Note: the PDK is modified. The flow below ran on ASAP7 with modified .lib files, in which the cells' delays, pin capacitances and power were randomly rescaled. The results are therefore not those of the original ASAP7. The other PDK files (.lef, .gds, wire RC) are unchanged.

--- config.mk ---
export PLATFORM = asap7
export DESIGN_NAME = tmds_frame_receiver
export DESIGN_NICKNAME = d
export VERILOG_FILES = /design/src/rtl/tmds_pkg.sv /design/src/rtl/tmds_decoder.sv /design/src/rtl/tmds_frame_receiver.sv
export SDC_FILE = /design/constraint.sdc
export NUM_CORES = 1
export LEC_CHECK = 0
export BC_NLDM_LIB_FILES = /design/modified/asap7sc7p5t_AO_RVT_FF_nldm_211120.lib /design/modified/asap7sc7p5t_INVBUF_RVT_FF_nldm_220122.lib /design/modified/asap7sc7p5t_OA_RVT_FF_nldm_211120.lib /design/modified/asap7sc7p5t_SIMPLE_RVT_FF_nldm_211120.lib /design/modified/asap7sc7p5t_SEQ_RVT_FF_nldm_220123.lib
export BUFFER_PORTS_ARGS = -buffer_cell BUFx2_ASAP7_75t_R
export CORE_AREA = 1 1 15 11
export CORNER = BC
export CTS_BUF_LIST = BUFx16f_ASAP7_75t_R
export DETAILED_ROUTE_END_ITERATION = 10
export DIE_AREA = 0 0 16 12
export MAX_ROUTING_LAYER = M5
export PLACE_DENSITY = 0.72
export SYNTH_ARGS = -nofsm -noshare
export SYNTH_HDL_FRONTEND = slang
export SYNTH_SLANG_ARGS = --single-unit
--- constraint.sdc ---
# times in ps, capacitances in fF
create_clock -name clk_pixel -period 230 [get_ports clk_pixel]
set_input_delay 57.5 -clock clk_pixel [delete_from_list [all_inputs] [get_ports clk_pixel]]
set_output_delay 57.5 -clock clk_pixel [all_outputs]
set_load 5 [all_outputs]
--- src/rtl/tmds_pkg.sv ---
// Shared constants and types for the TMDS frame receiver: control tokens,
// lock-state encoding and default 720p geometry.
package tmds_pkg;

    localparam logic [9:0] CTRL_00 = 10'b1101010100;
    localparam logic [9:0] CTRL_01 = 10'b0010101011;
    localparam logic [9:0] CTRL_10 = 10'b0101010100;
    localparam logic [9:0] CTRL_11 = 10'b1010101011;

    localparam int DEFAULT_H_ACTIVE = 1280;
    localparam int DEFAULT_V_ACTIVE = 720;

    typedef enum logic [1:0] {
        SEARCH  = 2'd0,
        MEASURE = 2'd1,
        LOCKED  = 2'd2
    } lock_state_t;

endpackage

--- src/rtl/tmds_decoder.sv ---
// Combinational single-channel TMDS decoder: 10b word to 8b data or 2b
// control, with a flag telling which of the two the word is.
module tmds_decoder
    import tmds_pkg::*;
(
    input  logic [9:0] word,
    output logic [7:0] data,
    output logic [1:0] ctrl,
    output logic       is_ctrl
);

    logic [7:0] q;

    always_comb begin
        q       = word[9] ? ~word[7:0] : word[7:0];
        data    = '0;
        data[0] = q[0];
        for (int unsigned i = 1; i < 8; i++) begin
            data[i] = word[8] ? (q[i] ^ q[i-1]) : ~(q[i] ^ q[i-1]);
        end
    end

    always_comb begin
        is_ctrl = 1'b1;
        ctrl    = '0;
        case (word)
            CTRL_00: ctrl = 2'b00;
            CTRL_01: ctrl = 2'b01;
            CTRL_10: ctrl = 2'b10;
            CTRL_11: ctrl = 2'b11;
            default: is_ctrl = 1'b0;
        endcase
    end

endmodule

--- src/rtl/tmds_frame_receiver.sv ---
// Three-channel TMDS receiver: decode register, output register with
// active-region counters, frame geometry checks and lock FSM.
module tmds_frame_receiver
    import tmds_pkg::*;
#(
    parameter int H_ACTIVE    = DEFAULT_H_ACTIVE,
    parameter int V_ACTIVE    = DEFAULT_V_ACTIVE,
    parameter int LOCK_FRAMES = 2
) (
    input  logic            clk_pixel,
    input  logic            rst_n_in,
    input  logic [2:0][9:0] tmds_in,
    output logic [7:0]      red_out,
    output logic [7:0]      green_out,
    output logic [7:0]      blue_out,
    output logic            de_out,
    output logic            hs_out,
    output logic            vs_out,
    output logic [10:0]     hcount_out,
    output logic [9:0]      vcount_out,
    output logic            new_frame_out,
    output logic            locked_out,
    output logic            err_out
);

    localparam logic [11:0] H_EXP  = 12'(H_ACTIVE);
    localparam logic [9:0]  V_EXP  = 10'(V_ACTIVE);
    localparam logic [7:0]  LOCK_N = 8'(LOCK_FRAMES);

    logic [7:0] dec_data [3];
    logic [1:0] dec_ctrl [3];
    logic [2:0] dec_is_ctrl;

    tmds_decoder u_dec_blue  (.word(tmds_in[0]), .data(dec_data[0]), .ctrl(dec_ctrl[0]), .is_ctrl(dec_is_ctrl[0]));
    tmds_decoder u_dec_green (.word(tmds_in[1]), .data(dec_data[1]), .ctrl(dec_ctrl[1]), .is_ctrl(dec_is_ctrl[1]));
    tmds_decoder u_dec_red   (.word(tmds_in[2]), .data(dec_data[2]), .ctrl(dec_ctrl[2]), .is_ctrl(dec_is_ctrl[2]));

    // Sync comes from the blue channel only.
    logic unused_ctrl;
    assign unused_ctrl = ^{dec_ctrl[1], dec_ctrl[2]};

    logic all_data, all_ctrl;
    assign all_data = ~|dec_is_ctrl;
    assign all_ctrl = &dec_is_ctrl;

    logic [7:0] s1_red, s1_green, s1_blue;
    logic       s1_de, s1_hs, s1_vs, s1_err;

    always_ff @(posedge clk_pixel or negedge rst_n_in) begin
        if (!rst_n_in) begin
            s1_red   <= '0;
            s1_green <= '0;
            s1_blue  <= '0;
            s1_de    <= 1'b0;
            s1_hs    <= 1'b0;
            s1_vs    <= 1'b0;
            s1_err   <= 1'b0;
        end else begin
            s1_de    <= all_data;
            s1_err   <= ~all_data & ~all_ctrl;
            s1_red   <= all_data ? dec_data[2] : '0;
            s1_green <= all_data ? dec_data[1] : '0;
            s1_blue  <= all_data ? dec_data[0] : '0;
            if (all_ctrl) begin
                s1_hs <= dec_ctrl[0][0];
                s1_vs <= dec_ctrl[0][1];
            end
        end
    end

    lock_state_t state, state_nx;
    logic [7:0]  good_cnt, good_nx;
    logic        frame_bad, frame_bad_nx;
    logic        armed, armed_nx;
    logic        de_rise, de_fall, vs_rise;
    logic        line_bad, frame_mis, new_frame_nx;
    logic [10:0] hcount_nx;
    logic [9:0]  vcount_line, vcount_nx;

    always_comb begin
        de_rise = s1_de & ~de_out;
        de_fall = ~s1_de & de_out;
        vs_rise = s1_vs & ~vs_out;

        hcount_nx = hcount_out;
        if (de_rise) begin
            hcount_nx = '0;
        end else if (s1_de && hcount_out != '1) begin
            hcount_nx = hcount_out + 11'd1;
        end

        // The finishing line is counted before the frame check sees vcount.
        vcount_line = vcount_out;
        if (de_fall && vcount_out != '1) begin
            vcount_line = vcount_out + 10'd1;
        end
        vcount_nx = vs_rise ? '0 : vcount_line;

        line_bad     = de_fall && (({1'b0, hcount_out} + 12'd1) != H_EXP);
        frame_mis    = vs_rise && (vcount_line != V_EXP);
        frame_bad_nx = vs_rise ? 1'b0 : (frame_bad | line_bad | s1_err);
        armed_nx     = vs_rise ? 1'b1 : (s1_de ? 1'b0 : armed);
        new_frame_nx = s1_de & armed;

        state_nx = state;
        good_nx  = good_cnt;
        case (state)
            SEARCH: begin
                if (vs_rise) begin
                    state_nx = MEASURE;
                    good_nx  = '0;
                end
            end
            MEASURE: begin
                if (vs_rise) begin
                    if (frame_bad | line_bad | s1_err | frame_mis) begin
                        state_nx = SEARCH;
                    end else begin
                        good_nx = good_cnt + 8'd1;
                        if (good_nx >= LOCK_N) state_nx = LOCKED;
                    end
                end
            end
            LOCKED: begin
                if (line_bad | s1_err | frame_mis) state_nx = SEARCH;
            end
            default: state_nx = SEARCH;
        endcase
    end

    always_ff @(posedge clk_pixel or negedge rst_n_in) begin
        if (!rst_n_in) begin
            red_out       <= '0;
            green_out     <= '0;
            blue_out      <= '0;
            de_out        <= 1'b0;
            hs_out        <= 1'b0;
            vs_out        <= 1'b0;
            err_out       <= 1'b0;
            new_frame_out <= 1'b0;
            hcount_out    <= '0;
            vcount_out    <= '0;
            frame_bad     <= 1'b0;
            armed         <= 1'b0;
            good_cnt      <= '0;
            state         <= SEARCH;
        end else begin
            red_out       <= s1_red;
            green_out     <= s1_green;
            blue_out      <= s1_blue;
            de_out        <= s1_de;
            hs_out        <= s1_hs;
            vs_out        <= s1_vs;
            err_out       <= s1_err;
            new_frame_out <= new_frame_nx;
            hcount_out    <= hcount_nx;
            vcount_out    <= vcount_nx;
            frame_bad     <= frame_bad_nx;
            armed         <= armed_nx;
            good_cnt      <= good_nx;
            state         <= state_nx;
        end
    end

    assign locked_out = (state == LOCKED);

endmodule
--- asap7_excerpts/config.mk ---
# From asap7/config.mk (excerpt)
# The design's config.mk overrides what is set with ?=.
export DONT_USE_CELLS          = *x1p*_ASAP7* *xp*_ASAP7*
export DONT_USE_CELLS          += SDF* ICG*
export IO_PLACER_H             ?= M4
export IO_PLACER_V             ?= M5
export MIN_ROUTING_LAYER       ?= M2
export MIN_CLK_ROUTING_LAYER   ?= M4
export MAX_ROUTING_LAYER       ?= M7
--- asap7_excerpts/tech.lef ---
# From asap7/lef/asap7_tech_1x_201209.lef (excerpt)
LAYER M1
  TYPE ROUTING ;
  DIRECTION VERTICAL ;
  PITCH 0.036 ;
  WIDTH 0.018 ;
END M1
LAYER M2
  TYPE ROUTING ;
  DIRECTION HORIZONTAL ;
  WIDTH 0.018 ;
  PITCH 0.045 0.036 ;
END M2
LAYER M3
  TYPE ROUTING ;
  DIRECTION VERTICAL ;
  PITCH 0.036 ;
  WIDTH 0.018 ;
END M3
LAYER M4
  TYPE ROUTING ;
  DIRECTION HORIZONTAL ;
  PITCH 0.048 ;
  WIDTH 0.024 ;
END M4
LAYER M5
  TYPE ROUTING ;
  DIRECTION VERTICAL ;
  PITCH 0.048 ;
  WIDTH 0.024 ;
END M5
LAYER M6
  TYPE ROUTING ;
  DIRECTION HORIZONTAL ;
  PITCH 0.064 ;
  WIDTH 0.032 ;
END M6
LAYER M7
  TYPE ROUTING ;
  DIRECTION VERTICAL ;
  PITCH 0.064 ;
  WIDTH 0.032 ;
  TYPE ROUTING ;
  DIRECTION VERTICAL ;
END M7
# From asap7/lef/asap7sc7p5t_28_R_1x_220121a.lef (excerpt)
SITE asap7sc7p5t
  CLASS CORE ;
  SIZE 0.054 BY 0.270 ;
END asap7sc7p5t
--- asap7_excerpts/setRC.tcl ---
# From asap7/setRC.tcl (excerpt)
# Resistance in kohm and capacitance in fF, per um of wire. Final timing uses extracted values instead.
set_layer_rc -layer M2 -resistance 4.62311E-02 -capacitance 1.84542E-01
set_layer_rc -layer M3 -resistance 3.63251E-02 -capacitance 1.53955E-01
set_layer_rc -layer M4 -resistance 2.03083E-02 -capacitance 1.89434E-01
set_layer_rc -layer M5 -resistance 1.93005E-02 -capacitance 1.71593E-01
set_layer_rc -layer M6 -resistance 1.18619E-02 -capacitance 1.76146E-01
set_layer_rc -layer M7 -resistance 1.25311E-02 -capacitance 1.47030E-01
set_wire_rc -signal -resistance 3.23151E-02 -capacitance 1.73323E-01
set_wire_rc -clock -resistance 5.13971E-02 -capacitance 1.44549E-01
--- asap7_excerpts/modified/cells.lib ---
/* modified .lib: these are not the original PDK's values */
/* An excerpt, not the whole library; the values are the modified ones that the flow read. Cells:
   for some kinds of gate, the type with the most instances after synthesis of run 1. Some cells of
   the worst setup path after synthesis of run 1 are included. Delay tables are given for some arcs
   of that path, cut to the rows and columns near its slews and loads. Of an arc's conditions, only
   those that set its delay on the path are kept. The other tables are samples, cut to their first
   index points. All files have the units and conditions of the first. Everything else is left out.
   */
/* /design/modified/asap7sc7p5t_AO_RVT_FF_nldm_211120.lib (modified) */
library (asap7sc7p5t_AO_RVT_FF_nldm_211120) {
  delay_model : table_lookup;
  capacitive_load_unit (1,ff);
  leakage_power_unit : "1pW";
  time_unit : "1ps";
  voltage_unit : "1V";
  nom_voltage : 0.77;
  lu_table_template (delay_template_7x7_x1) {
    variable_1 : input_net_transition;
    variable_2 : total_output_net_capacitance;
  }
  cell (AO21x1_ASAP7_75t_R) {
    area : 0.08748;
    leakage_power () {
      value : 65.6121;
    }
    pin (Y) {
      direction : output;
      function : "(A1 * A2) + (B)";
    }
    pin (A1) {
      direction : input;
      capacitance : 0.830811;
    }
    pin (A2) {
      direction : input;
      capacitance : 0.849792;
    }
    pin (B) {
      direction : input;
      capacitance : 0.85018;
    }
  }
  cell (AO221x2_ASAP7_75t_R) {
    area : 0.16038;
    pin (Y) {
      direction : output;
      function : "(A1 * A2) + (B1 * B2) + (C)";
      timing () {
        related_pin : "B1";
        timing_sense : positive_unate;
        timing_type : combinational;
        when : "(A1 * !A2 * B2 * !C)";
        cell_rise (delay_template_7x7_x1) {
          index_1 ("5, 10, 20, 40");
          index_2 ("1.44, 2.88, 5.76");
          values ( \
            "21.938, 25.0368, 30.1433", \
            "23.4099, 26.6252, 31.5163", \
            "26.4601, 29.5442, 34.6301", \
            "31.789, 34.9302, 40.0805" \
          );
        }
      }
    }
    pin (A1) {
      direction : input;
      capacitance : 0.702085;
    }
    pin (A2) {
      direction : input;
      capacitance : 0.655835;
    }
    pin (B1) {
      direction : input;
      capacitance : 0.764643;
    }
    pin (B2) {
      direction : input;
      capacitance : 0.719756;
    }
    pin (C) {
      direction : input;
      capacitance : 0.715557;
    }
  }
}
/* /design/modified/asap7sc7p5t_INVBUF_RVT_FF_nldm_220122.lib (modified) */
library (asap7sc7p5t_INVBUF_RVT_FF_nldm_211120) {
  lu_table_template (delay_template_7x7_x1) {
    variable_1 : input_net_transition;
    variable_2 : total_output_net_capacitance;
  }
  power_lut_template (power_template_7x7_x1) {
    variable_1 : input_transition_time;
    variable_2 : total_output_net_capacitance;
  }
  cell (BUFx2_ASAP7_75t_R) {
    area : 0.0729;
    leakage_power () {
      value : 60.885;
    }
    pin (Y) {
      direction : output;
      function : "A";
    }
    pin (A) {
      direction : input;
      capacitance : 0.617435;
    }
  }
  cell (BUFx3_ASAP7_75t_R) {
    area : 0.08748;
    pin (Y) {
      direction : output;
      function : "A";
      timing () {
        related_pin : "A";
        timing_sense : positive_unate;
        timing_type : combinational;
        cell_fall (delay_template_7x7_x1) {
          index_1 ("5, 10");
          index_2 ("5.76, 11.52, 23.04");
          values ( \
            "10.7264, 13.8449, 19.7444", \
            "11.7718, 14.8915, 20.7999" \
          );
        }
      }
    }
    pin (A) {
      direction : input;
      capacitance : 0.742059;
    }
  }
  cell (INVx1_ASAP7_75t_R) {
    area : 0.04374;
    leakage_power () {
      value : 24.4622;
    }
    pin (Y) {
      direction : output;
      function : "!A";
      timing () {
        related_pin : "A";
        timing_sense : negative_unate;
        timing_type : combinational;
        cell_rise (delay_template_7x7_x1) {
          index_1 ("5, 10");
          index_2 ("0.72, 1.44, 2.88");
          values ( \
            "3.4492, 4.76071, 7.32886", \
            "4.43076, 5.87751, 8.43409" \
          );
        }
      }
      internal_power () {
        related_pin : "A";
        rise_power (power_template_7x7_x1) {
          index_1 ("5, 10");
          index_2 ("0.72, 1.44");
          values ( \
            "0.151431, 0.15596", \
            "0.145802, 0.148527" \
          );
        }
      }
    }
    pin (A) {
      direction : input;
      capacitance : 0.875156;
    }
  }
}
/* /design/modified/asap7sc7p5t_OA_RVT_FF_nldm_211120.lib (modified) */
library (asap7sc7p5t_OA_RVT_FF_nldm_211120) {
  lu_table_template (delay_template_7x7_x1) {
    variable_1 : input_net_transition;
    variable_2 : total_output_net_capacitance;
  }
  cell (OA21x2_ASAP7_75t_R) {
    area : 0.10206;
    leakage_power () {
      value : 89.9787;
    }
    pin (Y) {
      direction : output;
      function : "(A1 * B) + (A2 * B)";
    }
    pin (A1) {
      direction : input;
      capacitance : 0.772946;
    }
    pin (A2) {
      direction : input;
      capacitance : 0.810612;
    }
    pin (B) {
      direction : input;
      capacitance : 0.795401;
    }
  }
  cell (OAI21x1_ASAP7_75t_R) {
    area : 0.11664;
    pin (Y) {
      direction : output;
      function : "(!A1 * !A2) + (!B)";
      timing () {
        related_pin : "A1";
        timing_sense : negative_unate;
        timing_type : combinational;
        cell_rise (delay_template_7x7_x1) {
          index_1 ("5, 10, 20");
          index_2 ("0.72, 1.44");
          values ( \
            "5.48935, 6.86883", \
            "6.57325, 7.93109", \
            "8.38217, 10.0616" \
          );
        }
      }
    }
    pin (A1) {
      direction : input;
      capacitance : 1.54901;
    }
    pin (A2) {
      direction : input;
      capacitance : 1.34865;
    }
    pin (B) {
      direction : input;
      capacitance : 1.72361;
    }
  }
}
/* /design/modified/asap7sc7p5t_SIMPLE_RVT_FF_nldm_211120.lib (modified) */
library (asap7sc7p5t_SIMPLE_RVT_FF_nldm_250407) {
  lu_table_template (delay_template_7x7) {
    variable_1 : input_net_transition;
    variable_2 : total_output_net_capacitance;
  }
  power_lut_template (power_template_7x7) {
    variable_1 : input_transition_time;
    variable_2 : total_output_net_capacitance;
  }
  cell (AND3x1_ASAP7_75t_R) {
    area : 0.08748;
    cell_leakage_power : 64.4823;
    leakage_power () {
      value : 64.4823;
    }
    pin (Y) {
      direction : output;
      function : "(A * B * C)";
    }
    pin (A) {
      direction : input;
      capacitance : 0.712121;
    }
    pin (B) {
      direction : input;
      capacitance : 0.667567;
    }
    pin (C) {
      direction : input;
      capacitance : 0.703505;
    }
  }
  cell (AND3x2_ASAP7_75t_R) {
    area : 0.10206;
    pin (Y) {
      direction : output;
      function : "(A * B * C)";
      timing () {
        related_pin : "C";
        timing_sense : positive_unate;
        timing_type : combinational;
        cell_rise (delay_template_7x7) {
          index_1 ("5, 10, 20");
          index_2 ("1.44, 2.88, 5.76");
          values ( \
            "13.9759, 15.94, 19.1956", \
            "14.4429, 16.4042, 19.6616", \
            "15.2988, 17.2612, 20.513" \
          );
        }
      }
    }
    pin (A) {
      direction : input;
      capacitance : 0.712997;
    }
    pin (B) {
      direction : input;
      capacitance : 0.667445;
    }
    pin (C) {
      direction : input;
      capacitance : 0.703615;
    }
  }
  cell (NAND2x1_ASAP7_75t_R) {
    area : 0.08748;
    cell_leakage_power : 75.9437;
    leakage_power () {
      value : 75.9437;
    }
    pin (Y) {
      direction : output;
      function : "(!A) + (!B)";
      timing () {
        related_pin : "A";
        timing_sense : negative_unate;
        timing_type : combinational;
        cell_rise (delay_template_7x7) {
          index_1 ("5, 10, 20");
          index_2 ("0.72, 1.44");
          values ( \
            "4.88561, 6.14704", \
            "5.91821, 7.18717", \
            "7.74541, 9.25527" \
          );
        }
      }
    }
    pin (A) {
      direction : input;
      capacitance : 1.51057;
    }
    pin (B) {
      direction : input;
      capacitance : 1.51277;
    }
  }
  cell (NOR2x1_ASAP7_75t_R) {
    area : 0.08748;
    cell_leakage_power : 52.2951;
    leakage_power () {
      value : 52.2951;
    }
    pin (Y) {
      direction : output;
      function : "(!A * !B)";
      timing () {
        related_pin : "A";
        timing_sense : negative_unate;
        timing_type : combinational;
        cell_rise (delay_template_7x7) {
          index_1 ("5, 10, 20");
          index_2 ("0.72, 1.44, 2.88");
          values ( \
            "3.91273, 5.00209, 7.13275", \
            "4.61554, 5.73967, 7.88099", \
            "5.52098, 6.86126, 9.24061" \
          );
        }
      }
    }
    pin (A) {
      direction : input;
      capacitance : 1.18749;
    }
    pin (B) {
      direction : input;
      capacitance : 1.20357;
    }
  }
  cell (OR3x1_ASAP7_75t_R) {
    area : 0.08748;
    cell_leakage_power : 62.6138;
    leakage_power () {
      value : 62.6138;
    }
    pin (Y) {
      direction : output;
      function : "(A) + (B) + (C)";
    }
    pin (A) {
      direction : input;
      capacitance : 0.647158;
    }
    pin (B) {
      direction : input;
      capacitance : 0.607055;
    }
    pin (C) {
      direction : input;
      capacitance : 0.639805;
    }
  }
  cell (OR4x1_ASAP7_75t_R) {
    area : 0.10206;
    pin (Y) {
      direction : output;
      function : "(A) + (B) + (C) + (D)";
      timing () {
        related_pin : "C";
        timing_sense : positive_unate;
        timing_type : combinational;
        cell_fall (delay_template_7x7) {
          index_1 ("20, 40, 80");
          index_2 ("0.72, 1.44");
          values ( \
            "20.7535, 22.9027", \
            "22.9849, 25.2153", \
            "26.469, 28.7573" \
          );
        }
      }
    }
    pin (A) {
      direction : input;
      capacitance : 0.650361;
    }
    pin (B) {
      direction : input;
      capacitance : 0.607509;
    }
    pin (C) {
      direction : input;
      capacitance : 0.606211;
    }
    pin (D) {
      direction : input;
      capacitance : 0.624139;
    }
  }
  cell (TIEHIx1_ASAP7_75t_R) {
    area : 0.04374;
    cell_leakage_power : 0.657283;
    leakage_power () {
      value : 0.657283;
    }
    pin (H) {
      direction : output;
      function : "1";
    }
  }
  cell (XNOR2x2_ASAP7_75t_R) {
    area : 0.16038;
    cell_leakage_power : 162.083;
    leakage_power () {
      value : 162.083;
    }
    pin (Y) {
      direction : output;
      function : "(A * B) + (!A * !B)";
      timing () {
        related_pin : "A";
        timing_sense : non_unate;
        timing_type : combinational;
        cell_rise (delay_template_7x7) {
          index_1 ("5, 10");
          index_2 ("1.44, 2.88");
          values ( \
            "20.9427, 23.2327", \
            "22.1096, 24.4051" \
          );
        }
      }
      internal_power () {
        related_pin : "B";
        rise_power (power_template_7x7) {
          index_1 ("5, 10");
          index_2 ("1.44, 2.88");
          values ( \
            "0.93532, 0.95008", \
            "0.926385, 0.940262" \
          );
        }
      }
    }
    pin (A) {
      direction : input;
      capacitance : 1.04977;
    }
    pin (B) {
      direction : input;
      capacitance : 0.98391;
    }
  }
}
/* /design/modified/asap7sc7p5t_SEQ_RVT_FF_nldm_220123.lib (modified) */
library (asap7sc7p5t_SEQ_RVT_FF_nldm_220123) {
  lu_table_template (delay_template_7x7) {
    variable_1 : input_net_transition;
    variable_2 : total_output_net_capacitance;
  }
  power_lut_template (passive_power_template_7x1) {
    variable_1 : input_transition_time;
  }
  cell (DFFASRHQNx1_ASAP7_75t_R) {
    area : 0.37908;
    leakage_power () {
      value : 137.283;
    }
    pin (QN) {
      direction : output;
      function : "IQN";
      timing () {
        related_pin : "CLK";
        timing_sense : non_unate;
        timing_type : rising_edge;
        cell_fall (delay_template_7x7) {
          index_1 ("5, 10");
          index_2 ("1.44, 2.88, 5.76, 11.52");
          values ( \
            "31.9482, 36.9377, 44.548, 56.8213", \
            "33.1625, 38.1527, 45.7607, 58.0335" \
          );
        }
      }
    }
    pin (CLK) {
      direction : input;
      capacitance : 0.649066;
      internal_power () {
        when : "(!D * !RESETN * !SETN * !QN)";
        rise_power (passive_power_template_7x1) {
          index_1 ("5, 10");
          values ( \
            "0.250875, 0.247245" \
          );
        }
      }
    }
    pin (D) {
      direction : input;
      capacitance : 0.804223;
    }
    pin (RESETN) {
      direction : input;
      capacitance : 1.03575;
    }
    pin (SETN) {
      direction : input;
      capacitance : 1.50215;
    }
    ff (IQN,IQNN) {
      clear : "!SETN";
      clocked_on : "CLK";
      next_state : "!D";
      preset : "!RESETN";
    }
  }
}
Results with the modified .lib:
## After elaboration in Yosys (flattened, before gate mapping)

Index checks and enable logic that the tools add are counted.
W data, S select, Z words.

- Add/sub/neg operators: 4
- $lt $le $gt $ge: 1
- Equality and inequality tests: 23
- Muxes and demuxes: 48
- Bitwise logic cells: 59
- Reduce and logical (&&, ||, !) cells: 16

Operators with widths:

| operator | number |
|---|---|
| $mux W8 | 9 |
| $eq A10 B10 Y1 const B | 6 |
| $eq A10 B8 Y1 const B | 3 |
| $eq A10 B9 Y1 const B | 3 |
| $mux W1 | 27 |
| $not A1 Y1 | 25 |
| $not A8 Y8 | 3 |
| $mux W11 | 2 |
| $xor A1 B1 Y1 | 21 |
| $mux W10 | 2 |
| $ne A10 B10 Y1 const B | 2 |
| $pmux W8 S2 | 1 |
| $add A11 B1 Y12 const B | 1 |
| $ne A12 B11 Y1 const B | 1 |
| $pmux W2 S3 | 2 |
| $reduce_or A4 Y1 | 3 |
| $add A11 B1 Y11 const B | 1 |
| $ne A11 B11 Y1 const B | 1 |
| $add A10 B1 Y10 const B | 1 |
| $mux W2 | 5 |
| $add A8 B1 Y8 const B | 1 |
| $ge A8 B2 Y1 const B | 1 |
| $reduce_and A4 Y1 | 2 |
| $ne A2 B2 Y1 const B | 3 |
| other kinds (12) | 25 |

- Bits in registers: 90
- Input bits: 32

## Depth between registers and ports, before layout

Gate-level depths: netlist of run 1.

- Depth in word-level cells: 10
- Depth in mapped cells: 9
- Depth with buffers taken out: 7

## Hierarchy

From an unflattened synthesis of run 1, not the netlist that was laid out.

- Cells, all modules: 460
- Area, all modules: 69.386 um^2

By module, submodules not included:

| module | times used | cells each | area each (um^2) | seq. area each (um^2) |
|---|---|---|---|---|
| tmds_frame_receiver | 1 | 379 | 58.845 | 34.117 |
| tmds_decoder | 3 | 27 | 3.514 | 0.000 |

## Worst setup path after synthesis of run 1

OpenSTA, ideal clock, no wires.

- Kind: register to register
- Start point: register hcount_out[0]
- End point: register good_cnt[1]
- Library setup time: 11.8 ps
- Data arrival time: 187.3 ps
- Data required time: 218.2 ps
- Path slack: 30.9 ps
- Stages on the path, launching flop included: 9
- Cells stage by stage: DFFASRHQNx1 > OR4x1 > OR4x1 > BUFx3 > OAI21x1 > AND3x2 > AND4x2 > AND3x2 > AO221x2

- Word-level cells in the longest chain between the ends: 8

RTL lines:

| element | RTL line | RTL |
|---|---|---|
| start, declared | tmds_frame_receiver.sv:19 | `output logic [10:0] hcount_out,` |
| start signal, assigned | tmds_frame_receiver.sv:156 | `hcount_out <= hcount_nx;` |
| $add A11 B1 Y12 | tmds_frame_receiver.sv:99 | `line_bad = de_fall && (({1'b0, hcount_out} + 12'd1) != H_EXP);` |
| $ne A12 B11 Y1 | tmds_frame_receiver.sv:99 |  |
| $logic_and A1 B1 Y1 | tmds_frame_receiver.sv:99 |  |
| $or A1 B1 Y1 (3 in a row) | tmds_frame_receiver.sv:116 | `if (frame_bad \| line_bad \| s1_err \| frame_mis) begin` |
| $ne A2 B2 Y1 (no line) | n/a |  |
| $reduce_and A4 Y1 (no line) | n/a |  |
| end signal, assigned | tmds_frame_receiver.sv:160 | `good_cnt <= good_nx;` |
| end, declared | tmds_frame_receiver.sv:72 | `logic [7:0] good_cnt, good_nx;` |

Every way passes these cells.
A chain may end at the register's enable or synchronous reset.

## Final worst setup path of run 1

- Start point: register vcount_out[1]
- End point: register good_cnt[5]

- Word-level cells in the longest chain between the ends: 8
- Elaborated cells on any way between the ends: 9
- Classes of those cells: 1 x add/sub; 3 x eq/ne; 1 x mux; 1 x bitwise; 3 x reduce/logical

RTL lines:

| element | RTL line | RTL |
|---|---|---|
| start, declared | tmds_frame_receiver.sv:20 | `output logic [9:0] vcount_out,` |
| start signal, assigned | tmds_frame_receiver.sv:157 | `vcount_out <= vcount_nx;` |
| branches (longest 2 deep; another with $add A10 B1 Y10) | n/a |  |
| $mux W10 * | tmds_frame_receiver.sv:94 | `if (de_fall && vcount_out != '1) begin` |
| $ne A10 B10 Y1 * | tmds_frame_receiver.sv:100 | `frame_mis = vs_rise && (vcount_line != V_EXP);` |
| $logic_and A1 B1 Y1 * | tmds_frame_receiver.sv:100 |  |
| $or A1 B1 Y1 * | tmds_frame_receiver.sv:116 |  |
| $ne A2 B2 Y1 (no line) * | n/a |  |
| $reduce_and A4 Y1 (no line) * | n/a |  |

Every way passes the cells marked *.

## Cells and area after synthesis of run 1, for the excerpt's cell types

Cells by type:

| cell type | number | area (um^2) |
|---|---|---|
| INVx1 | 102 | 4.461 |
| DFFASRHQNx1 | 90 | 34.117 |
| XNOR2x2 | 40 | 6.415 |
| NOR2x1 | 39 | 3.412 |
| OR3x1 | 19 | 1.662 |
| OA21x2 | 14 | 1.429 |
| AND3x1 | 14 | 1.225 |
| OR4x1 | 13 | 1.327 |
| OAI21x1 | 12 | 1.400 |
| AO21x1 | 12 | 1.050 |
| NAND2x1 | 10 | 0.875 |
| BUFx2 | 7 | 0.510 |
| AO221x2 | 5 | 0.802 |
| BUFx3 | 3 | 0.262 |
| AND3x2 | 2 | 0.204 |
| TIEHIx1 | 1 | 0.044 |
| other types (20) | 64 | 7.946 |
| all cells | 447 | 67.141 |

## Worst setup path after synthesis of run 1, arc by arc

OpenSTA, ideal clock, no wires.

- Kind: register to register
- Launch clock arrival: 0.0 ps

Arcs:

| cell type | timing arc | edge in and out | input transition (ps) | fanout | load capacitance (fF) | cell delay (ps) | arrival at the output (ps) |
|---|---|---|---|---|---|---|---|
| DFFASRHQNx1 | CLK to QN | rise to fall | 0.0 | 5 | 3.59 | 37.6 | 37.6 |
| OR4x1 | A to Y | fall to fall | 23.9 | 7 | 5.27 | 30.4 | 68.0 |
| OR4x1 | C to Y | fall to fall | 24.0 | 1 | 0.74 | 21.3 | 89.3 |
| BUFx3 | A to Y | fall to fall | 7.7 | 6 | 6.89 | 11.9 | 101.2 |
| OAI21x1 | A1 to Y | fall to rise | 9.5 | 2 | 1.37 | 7.7 | 108.9 |
| AND3x2 | C to Y | rise to rise | 10.4 | 3 | 2.77 | 16.3 | 125.2 |
| AND4x2 | A to Y | rise to rise | 9.7 | 5 | 4.17 | 20.5 | 145.7 |
| AND3x2 | B to Y | rise to rise | 13.7 | 6 | 4.54 | 18.7 | 164.4 |
| AO221x2 | B1 to Y | rise to rise | 13.1 | 1 | 0.80 | 23.0 | 187.3 |

- Data arrival time: 187.3 ps
- Data required time: 218.2 ps
- Path slack: 30.9 ps

Results with the modified .lib:
==> flow_summary.ini, run 1 <==
[floorplanning]
rows = 36
initial_core_util = 0.4958
io_pins = 83
die_w_um = 16
dieArea_um2 = 192.0
die_h_um = 12
core-area_um2 = 135.4

[synthesis]
synth-seq-area-share = 0.5081
synthArstFlopShare = 1.000
synthFlopType = DFFASRHQNx1
yosys-top-cells-area = DFFASRHQNx1, XNOR2x2, INVx1
syn_avg_cell_area_um2 = 0.1502
synthDistinctLibCells = 36
synthesis.instances = 447
synth-seq-cells = 90
ys_warn_count = 1
synth_top_cell_by_area = DFFASRHQNx1
syn_area_um2 = 67.14
synth_top_area_share = 0.5081

[power]
ir_drop_v = 0.006859
power_density_mw_per_mm2 = 19760
power_mw = 1.641
p_leak_nw = 35.67

[sta]
tns_ps = 0
fmaxAchievable_mhz = 4822
hold_ws_ps = 22.92
finalClockSkew_ps = 2.847
drv_slew = 0
period_needed_ps = 207.4
finalSetupViolCount = 0
rsz0062_at_grt = false
hold_viol_final = 0
tightest_slew_ps = 96.77
slew_headroom = 0.6976
timing.final.crit_share = 0.9016

[clock_tree]
cts_num_sinks = 90
path_clk_slew_ps = 8
clockBufferDepth = 2
cts.repair.resized = 0
cts_inserted_buffers = 9
htreeDepth = 3
cts_tree = done
clock_latency_ps = 25
cts_hold_buf = 0
postCtsSetupRepairBufs = 0
cts_root_buffer = BUFx16f

[placed_design]
routabilityCongestion = 0.6539
io_buffers = 82
dp_hpwl_um = 895.6

[final_layout]
drive_gt1_frac = 0.3150
layout_common_cells = INVx1, DFFASRHQNx1, TIEHIx1
layout_commonest_cell = INVx1
area_growth_pct = 23.69
antenna_cells = 0
nNetsFinal = 662

[grt]
overflow = 0
grt_usage = 0.09599
grt_max_degree = 34
grt_pass1_vias = 4125
grt_first_pass_wirelength_mm = 1.885

[run_status]
status = finished clean

[critical_path]
startpoint = vcount_out[1]$_DFF_PN0_
worst_r2r_endpoint = good_cnt[5]$_DFFE_PN0P_
reg2reg_depth = 7
rr_startpoint = vcount_out[1]$_DFF_PN0_
reg2reg_setup_slack_ps = 23
crit_end = good_cnt[5]$_DFFE_PN0P_
crit_type = register to register
worstPathArrival_ps = 220
cp-start-kind = register
crit_fanout = 6
worstPathRequired_ps = 242
cp-end-kind = register

[job]
cap_violations = 0

[detailed_routing]
vias = 4352
vias_per_cell = 6.156
wire_per_inst_um = 1.577
drt_iter0_drc = 86
drc = 0
drtAntennaViolNets = 0
wl_m2_um = 444
wl_m3_um = 542
first_pass_iters = 3
wl_mm = 1.115
wl_m4_um = 88

[hold_path]
hp-start = s1_red[2]$_DFF_PN0_
min_path_cells = 1
hp-class = register to register
metrics by stage:
| step | instance area [um2] | worst slack [ps] | util | std cells |
|---|---|---|---|---|
| 6_report | 83.05 | 22.62 | 0.6133 | 707 |
| 5_1_grt | 83.05 | 19.80 | 0.6133 | 707 |
| 4_1_cts | 83.05 | 24.32 | 0.6133 | 707 |
| 3_5_place_dp | 79.39 | 26.20 | 0.5862 | 691 |
| 3_3_place_gp | 79.39 | 28.69 | 0.5862 | 691 |
| 2_1_floorplan | 71.03 | 30.86 | - | 536 |
worst max-delay path, cell delays in order (launching register included):
cell and delay, ps:
DFFASRHQNx1 44, OR4x1 25, OR3x2 25, OR5x1 28
OAI21x1 6, AND4x2 22, AND3x2 19, AO221x2 24
power breakdown:
group / switching (mW) / internal [mW] / total (mW) / leakage [nW]
Combinational: 0.258 / 0.175 / 0.433 / 25.9
Sequential: 0.0513 / 0.424 / 0.476 / 7.40
Clock: 0.301 / 0.432 / 0.732 / 2.36
Total: 0.610 / 1.03 / 1.64 / 35.7
registers in the layout, indices dropped and copies added (netlist names):
| signal | flops |
|---|---|
| s1_de | 1 |
| s1_hs | 1 |
| frame_bad | 1 |
| hs_out | 1 |
| s1_red | 8 |
| state | 2 |
| armed | 1 |
| s1_green | 8 |
| s1_blue | 8 |
| vcount_out | 10 |
| de_out | 1 |
| green_out | 8 |
| hcount_out | 11 |
| blue_out | 8 |
| vs_out | 1 |
| s1_err | 1 |
| red_out | 8 |
| err_out | 1 |
| new_frame_out | 1 |
| s1_vs | 1 |
| good_cnt | 8 |
layer usage:
layer	vias up	track usage	part of all wire
M1	1704	-	-
M2	2343	0.1737	0.40
M3	249	0.1402	0.49
M4	56	0.02414	0.079
M5	0	0.02535	0.035
M6	0	-	0
M7	-	-	0
Yosys cell counts (3+ instances only):
| cell | count |
|---|---|
| NAND2x1 | 10 |
| NAND3x1 | 7 |
| OA211x2 | 6 |
| BUFx2 | 7 |
| OR3x1 | 19 |
| BUFx3 | 3 |
| OAI21x1 | 12 |
| NOR2x1 | 39 |
| OA21x2 | 14 |
| AO21x1 | 12 |
| AND4x1 | 4 |
| AOI21x1 | 5 |
| INVx1 | 102 |
| OR2x2 | 4 |
| AND2x2 | 11 |
| AO221x2 | 5 |
| OR5x1 | 5 |
| OR4x1 | 13 |
| AND5x1 | 4 |
| XNOR2x2 | 40 |
| AND3x1 | 14 |
| NOR3x1 | 5 |
| DFFASRHQNx1 | 90 |
kinds of logic after synthesis:
family / Yosys count / share of synthesized area
buf+inv: 115 / 0.08274
other cells: 1 / 0.0006515
compound gates: 61 / 0.1086
xor+xnor: 40 / 0.09555
simple gates: 140 / 0.2043
flops: 90 / 0.5081
worst min path at each step:
| stage | to | slack [ps] |
|---|---|---|
| after floorplan | blue_out[0]$_DFF_PN0_ | 24 |
| after CTS | green_out[1]$_DFF_PN0_ | 22 |
| after global routing | red_out[5]$_DFF_PN0_ | 22 |
| after global placement | green_out[1]$_DFF_PN0_ | 24 |
| final | red_out[2]$_DFF_PN0_ | 23 |
| after detailed placement | red_out[0]$_DFF_PN0_ | 24 |
area by class of cell:
class,instances,area (um2)
fill,689,52.37
sequential,90,34.12
multi-input combinational,241,27.43
timing repair buffer,95,7.290
inverter,103,4.520
tie,90,3.937
clock buffer,9,2.887
tap,72,2.100
clock inverter,7,0.7727
Note: power is estimated with default switching activity, not from simulation.
==> run 2: changes to the inputs <==
--- a/config.mk
+++ b/config.mk
@@ -5,15 +5,18 @@
 export SDC_FILE = /design/constraint.sdc
 export NUM_CORES = 1
 export LEC_CHECK = 0
+export ABC_AREA = 1
 export BC_NLDM_LIB_FILES = /design/modified/asap7sc7p5t_AO_RVT_FF_nldm_211120.lib /design/modified/asap7sc7p5t_INVBUF_RVT_FF_nldm_220122.lib /design/modified/asap7sc7p5t_OA_RVT_FF_nldm_211120.lib /design/modified/asap7sc7p5t_SIMPLE_RVT_FF_nldm_211120.lib /design/modified/asap7sc7p5t_SEQ_RVT_FF_nldm_220123.lib
 export BUFFER_PORTS_ARGS = -buffer_cell BUFx2_ASAP7_75t_R
-export CORE_AREA = 1 1 15 11
+export CAP_MARGIN = 20
+export CORE_AREA = 1 1 15.5 11.4
 export CORNER = BC
 export CTS_BUF_LIST = BUFx16f_ASAP7_75t_R
 export DETAILED_ROUTE_END_ITERATION = 10
-export DIE_AREA = 0 0 16 12
+export DIE_AREA = 0 0 16.5 12.4
 export MAX_ROUTING_LAYER = M5
 export PLACE_DENSITY = 0.72
+export REMOVE_ABC_BUFFERS = 1
 export SYNTH_ARGS = -nofsm -noshare
 export SYNTH_HDL_FRONTEND = slang
 export SYNTH_SLANG_ARGS = --single-unit
Results with the modified .lib:
==> run 2 against run 1 <==
Hold slack got worse by 0.80 ps; critical path depth rose by 8; register-to-register slack improved by 6 ps; final cell count rose by 7.2%; routed wire length fell by 0.72%; area after synthesis rose by 7.8%; via count fell by 1.8%; critical path type unchanged.
==> flow_summary.ini, run 2 <==
[run_status]
status = finished clean

[clock_tree]
cts.repair.resized = 0
cts_inserted_buffers = 9
clockBufferDepth = 2
cts_root_buffer = BUFx16f
clock_latency_ps = 26
cts_tree = done
cts_hold_buf = 0
path_clk_slew_ps = 10
cts_num_sinks = 90
postCtsSetupRepairBufs = 0
htreeDepth = 3

[final_layout]
reg_top3 = hcount_out (11), vcount_out (10)
drive_gt1_frac = 0.3138
layout_common_cells = INVx1, NOR2x1, DFFASRHQNx1, TIEHIx1, BUFx2
area_growth_pct = 20.77
final_cells = 758
antenna_cells = 0
register_area_um2 = 34.12
top_register = hcount_out
nNetsFinal = 710
largest_reg_flops = 11
multi_input_area_um2 = 32.32
layout_commonest_cell = INVx1
fillCellCount = 755
final_core_util = 0.5887
fin_area_um2 = 87.41

[critical_path]
cp-start-kind = register
reg2reg_setup_slack_ps = 29
cp-end-kind = register
startpoint = s1_de$_DFF_PN0_
slowest_delay_ps = 47
crit_path_top_delay_cell = DFFASRHQNx1
crit_fanout = 12
path_common_cell = NOR2x2
crit_type = register to register
worst_r2r_endpoint = good_cnt[7]$_DFFE_PN0P_
worstPathArrival_ps = 215
worstPathRequired_ps = 244
path_cells = INVx3 > NOR2x2 > INVx5 > NOR2x2 > NAND2x2 > NOR3x1 > OR2x2 > NAND2x2 > NOR3x2 > NOR2x2 > NOR2x2 > NOR2x2 > NOR2x2 > AND2x2 > NOR2x1
reg2reg_depth = 15
rr_startpoint = s1_de$_DFF_PN0_

[grt]
grt_pass1_vias = 4334
grt_max_degree = 46
grt_usage = 0.09367
grt_first_pass_wirelength_mm = 1.896
overflow = 0

[synthesis]
synthArstFlopShare = 1.000
synth_top_area_share = 0.4714
synth.most_common_cell = INVx1
syn_area_um2 = 72.38
synth-seq-area-share = 0.4714
synth-adder-area-share = 0
syn_avg_cell_area_um2 = 0.1453
ys_warn_count = 1
yosys-top-cells-area = DFFASRHQNx1, NOR2x1, XOR2x2
synthDistinctLibCells = 33
synth_comb_area_leader = simple AND/OR/NAND/NOR gates
synth-seq-cells = 90
synth_top_cell_by_area = DFFASRHQNx1
synthesis.instances = 498
synth_common_cells = INVx1, NOR2x1, DFFASRHQNx1, XOR2x2, NOR2x2
synthFlopType = DFFASRHQNx1
synth-compound-area-share = 0.04392
yosys.area_share.simple = 0.3052
synth_xor_xnor_area_share = 0.09750

[floorplanning]
die_w_um = 16.50
core-area_um2 = 148.5
rows = 38
initial_core_util = 0.4874
die_h_um = 12.40
io_pins = 83
dieArea_um2 = 204.6

[sta]
fmaxAchievable_mhz = 4970
finalClockSkew_ps = 3.003
finalSetupViolCount = 0
timing.final.ws_setup_ps = 28.81
hold_viol_final = 0
drv_slew = 0
hold_ws_ps = 22.11
tightest_slew_ps = 104.6
timing.final.crit_share = 0.8747
rsz0062_at_grt = false
tns_ps = 0
slew_headroom = 0.6730
period_needed_ps = 201.2

[detailed_routing]
first_pass_iters = 2
wire_per_inst_um = 1.460
vias_per_cell = 5.636
drtAntennaViolNets = 0
drc = 0
vias = 4272
wl_mm = 1.107
drt_iter0_drc = 114

[power]
ir_drop_v = 0.007596
p_leak_nw = 39.73
power_mw = 1.830
power_density_mw_per_mm2 = 20940

[job]
cap_violations = 0

[placed_design]
dpl_cell_area_um2 = 84.08
routabilityCongestion = 0.6212
numPlacedInstances = 743
io_buffers = 82
dp_hpwl_um = 903.6
pre_cts_slack_ps = 33.72

[hold_path]
min_path_cells = 1
hp-start = s1_blue[0]$_DFF_PN0_
hold_path_end = blue_out[0]$_DFF_PN0_
hp-class = register to register
-- run 2: worst max-delay path by stage --
stage	to	slack [ps]	cells after the start
after floorplan	s1_blue[0]$_DFF_PN0_	40	8
after global placement	good_cnt[7]$_DFFE_PN0P_	37	15
after detailed placement	good_cnt[7]$_DFFE_PN0P_	34	15
after CTS	good_cnt[7]$_DFFE_PN0P_	32	15
after global routing	good_cnt[6]$_DFFE_PN0P_	20	15
final	good_cnt[7]$_DFFE_PN0P_	29	15
-- run 2: where the power goes --
| part | internal, mW | switching [mW] | leakage, nW |
|---|---|---|---|
| Sequential | 0.442 | 0.0695 | 7.42 |
| Combinational | 0.226 | 0.379 | 30.0 |
| Clock | 0.427 | 0.287 | 2.27 |
| Total | 1.09 | 0.736 | 39.7 |
-- run 2: logic make-up (layout without fill, tap and decap cells) --
| logic type | count (synthesis) | count (layout) |
|---|---|---|
| buf+inv | 121 | 216 |
| simple gates | 213 | 213 |
| flops | 90 | 90 |
| other cells | 1 | 90 |
| xor+xnor | 44 | 44 |
| compound gates | 29 | 29 |
-- run 2: critical path, delay by kind of cell, from the launching register on --
kind,cells,cell delay (ps)
DFF,1,47
and+or+nand+nor,13,113
buffers and inverters,2,19
-- run 2: layout make-up --
class | count | area share
Tap cell | 76 | 0.02535
Sequential cell | 90 | 0.3903
Timing Repair Buffer | 86 | 0.07239
Inverter | 115 | 0.05905
Clock inverter | 6 | 0.005004
Clock buffer | 9 | 0.03303
Tie cell | 90 | 0.04504
Multi-Input combinational cell | 286 | 0.3698
-- run 2: metal layers --
metal / share of wire / vias to the layer above / global-route usage / wire, um
M1: - / 1727 / - / -
M2: 0.41 / 2312 / 0.1671 / 451
M3: 0.49 / 191 / 0.1404 / 540
M4: 0.071 / 42 / 0.02555 / 79
M5: 0.033 / 0 / 0.02090 / 36
M6: 0 / 0 / - / 0
M7: 0 / - / - / 0
==> run 3: changes to the inputs <==
--- a/config.mk
+++ b/config.mk
@@ -15,7 +15,7 @@
 export DETAILED_ROUTE_END_ITERATION = 10
 export DIE_AREA = 0 0 16.5 12.4
 export MAX_ROUTING_LAYER = M5
-export PLACE_DENSITY = 0.72
+export PLACE_DENSITY = 0.75
 export REMOVE_ABC_BUFFERS = 1
 export SYNTH_ARGS = -nofsm -noshare
 export SYNTH_HDL_FRONTEND = slang
==> constraint.sdc (replaced) <==
# times in ps, capacitances in fF
create_clock -name clk_pixel -period 180 [get_ports clk_pixel]
set_input_delay 45 -clock clk_pixel [delete_from_list [all_inputs] [get_ports clk_pixel]]
set_output_delay 45 -clock clk_pixel [all_outputs]
set_load 5 [all_outputs]
Results with the modified .lib:
==> run 3 against run 2 <==
Fmax rose by 15%; global-route usage rose by 0.11 points; final cell count rose by 3.6%; via count rose by 1.7%; critical path type unchanged; first-iteration DRC count fell by 32%; highest routed layer unchanged; largest cell class unchanged; largest power group unchanged; die area did not move; sequential share of layout area fell by 1.4 points; hold slack improved by 0.055 ps; sequential power rose by 26%; flip-flop and latch count did not move; non-clock buffer count rose by 25.
==> flow_summary.ini, run 3 (synthesis gave the netlist of run 2 again) <==
[detailed_routing]
first_pass_iters = 3
top_layer = M5
vias = 4344
wl_mm = 1.143
wl_m3_um = 530
wl_m4_um = 106
drt_iter0_drc = 77
vias_per_cell = 5.534
drc = 0
wl_m2_um = 461
wire_per_inst_um = 1.456
drtAntennaViolNets = 0

[grt]
grt_usage = 0.09478
grt_first_pass_wirelength_mm = 1.905
grt_max_degree = 64
grt_pass1_vias = 4285
overflow = 0

[sta]
tightest_slew_ps = 156.2
drv_slew = 0
finalClockSkew_ps = 3.552
period_needed_ps = 175.2
fmaxAchievable_mhz = 5709
timing.final.crit_share = 0.9731
slew_headroom = 0.5119
finalSetupViolCount = 0
rsz0062_at_grt = true
hold_viol_final = 0
timing.final.ws_setup_ps = 4.834

[job]
cap_violations = 0

[final_layout]
area_growth_pct = 25.24
largest_reg_flops = 11
top_register = hcount_out
antenna_cells = 0
layout_commonest_cell = INVx1
reg_top3 = hcount_out (11), vcount_out (10)
fillCellCount = 774
layout_common_cells = INVx1, NOR2x1, DFFASRHQNx1, TIEHIx1, BUFx2
nNetsFinal = 736
drive_gt1_frac = 0.3427

[critical_path]
cp-start-kind = register
worstPathRequired_ps = 194
cp-end-kind = register
crit_type = register to register
crit_fanout = 6
worstPathArrival_ps = 189

[power]
clockPowerShare = 0.401
p_int_mw = 1.447
pwr-share-seq = 0.262
p_leak_nw = 42.36
power_density_mw_per_mm2 = 27090
ir_drop_v = 0.01029
switching_power_mw = 1.008
power_mw = 2.456
combinationalPowerShare = 0.337
sw_frac_of_total = 0.4106

[floorplanning]
initial_core_util = 0.4874
dieArea_um2 = 204.6
rows = 38
die_w_um = 16.50
core-area_um2 = 148.5
die_h_um = 12.40
io_pins = 83

[clock_tree]
htreeDepth = 3
cts_inserted_buffers = 9
clockBufferDepth = 2
cts_root_buffer = BUFx16f
clock_latency_ps = 27
cts_num_sinks = 90
path_clk_slew_ps = 8
cts_hold_buf = 0
cts_tree = done

[placed_design]
io_buffers = 82
pre_cts_slack_ps = -0.4563
routabilityCongestion = 0.6394
dp_hpwl_um = 913.2

[hold_path]
hp-class = register to register

[run_status]
status = finished clean
[run 3: repair_timing]
| action | CTS | global route |
|---|---|---|
| cloned | 1 | 0 |
| setup buffers | 1 | 4 |
| pin swaps | 0 | 4 |
| gates resized for setup | 1 | 1 |
| endpoints found under the setup margin | 3 | 8 |
[run 3: final cells by class]
class / count / area (um2) / area share
clock buffer: 9 / 2.887 / 0.03185
multi-input combinational: 287 / 32.53 / 0.3589
clock inverter: 7 / 1.166 / 0.01287
tap: 76 / 2.216 / 0.02445
sequential: 90 / 34.12 / 0.3764
inverter: 115 / 5.161 / 0.05694
tie: 90 / 3.937 / 0.04343
timing repair buffer: 111 / 8.631 / 0.09522
[run 3: final timing paths]
path,startpoint,endpoint,slack (ps),depth (start not counted)
worst max-delay path,vcount_out[0]$_DFF_PN0_,good_cnt[7]$_DFFE_PN0P_,5,14
worst min-delay path,s1_red[5]$_DFF_PN0_,red_out[5]$_DFF_PN0_,22,1
worst max register to register,vcount_out[0]$_DFF_PN0_,good_cnt[7]$_DFFE_PN0P_,5,14
worst min register to register,s1_red[5]$_DFF_PN0_,red_out[5]$_DFF_PN0_,22,1
max in group asynchronous,rst_n_in,s1_red[5]$_DFF_PN0_,106,2
min in group asynchronous,rst_n_in,vcount_out[3]$_DFF_PN0_,28,2
[run 3: power groups by stage]
stage / Sequential (mW) / Combinational, mW / Clock [mW]
after floorplan: 0.652 / 0.602 / 0
after global placement: 0.650 / 0.806 / 0
after detailed placement: 0.652 / 0.814 / 0
after CTS: 0.645 / 0.827 / 0.998
after global routing: 0.650 / 0.865 / 1.02
final: 0.643 / 0.828 / 0.984
[run 3: critical path: stages, from the launching register on]
cell	delay [ps]
DFFASRHQNx1	38
NOR2x2	8
NAND2x2	13
NOR2x2	10
BUFx3	11
NOR3x1	5
NOR2x1	8
NAND3x1	13
NOR3x2	9
NOR2x2	6
NOR2x2	5
NOR2x2	8
NOR2x2	9
AND2x2	12
NOR2x1	4
[run 3: metal layers]
layer  up-vias  track usage
M1        1781            -
M2        2330       0.1678
M3         182       0.1386
M4          51      0.03003
M5           0      0.02295
M6           0            -
M7           -            -
[run 3: metrics by stage]
stage | utilization | hold WS (ps) | instance area [um2] | TNS (ps) | instances
5_1_grt | 0.6105 | 23.35 | 90.64 | -0.3659 | 785
3_3_place_gp | 0.5788 | 24.33 | 85.95 | 0 | 763
2_1_floorplan | - | 24.21 | 75.54 | -34.56 | 581
6_report | 0.6105 | 22.17 | 90.64 | 0 | 785
3_5_place_dp | 0.5788 | 24.40 | 85.95 | -0.8691 | 763
4_1_cts | 0.6077 | 22.74 | 90.24 | 0 | 781
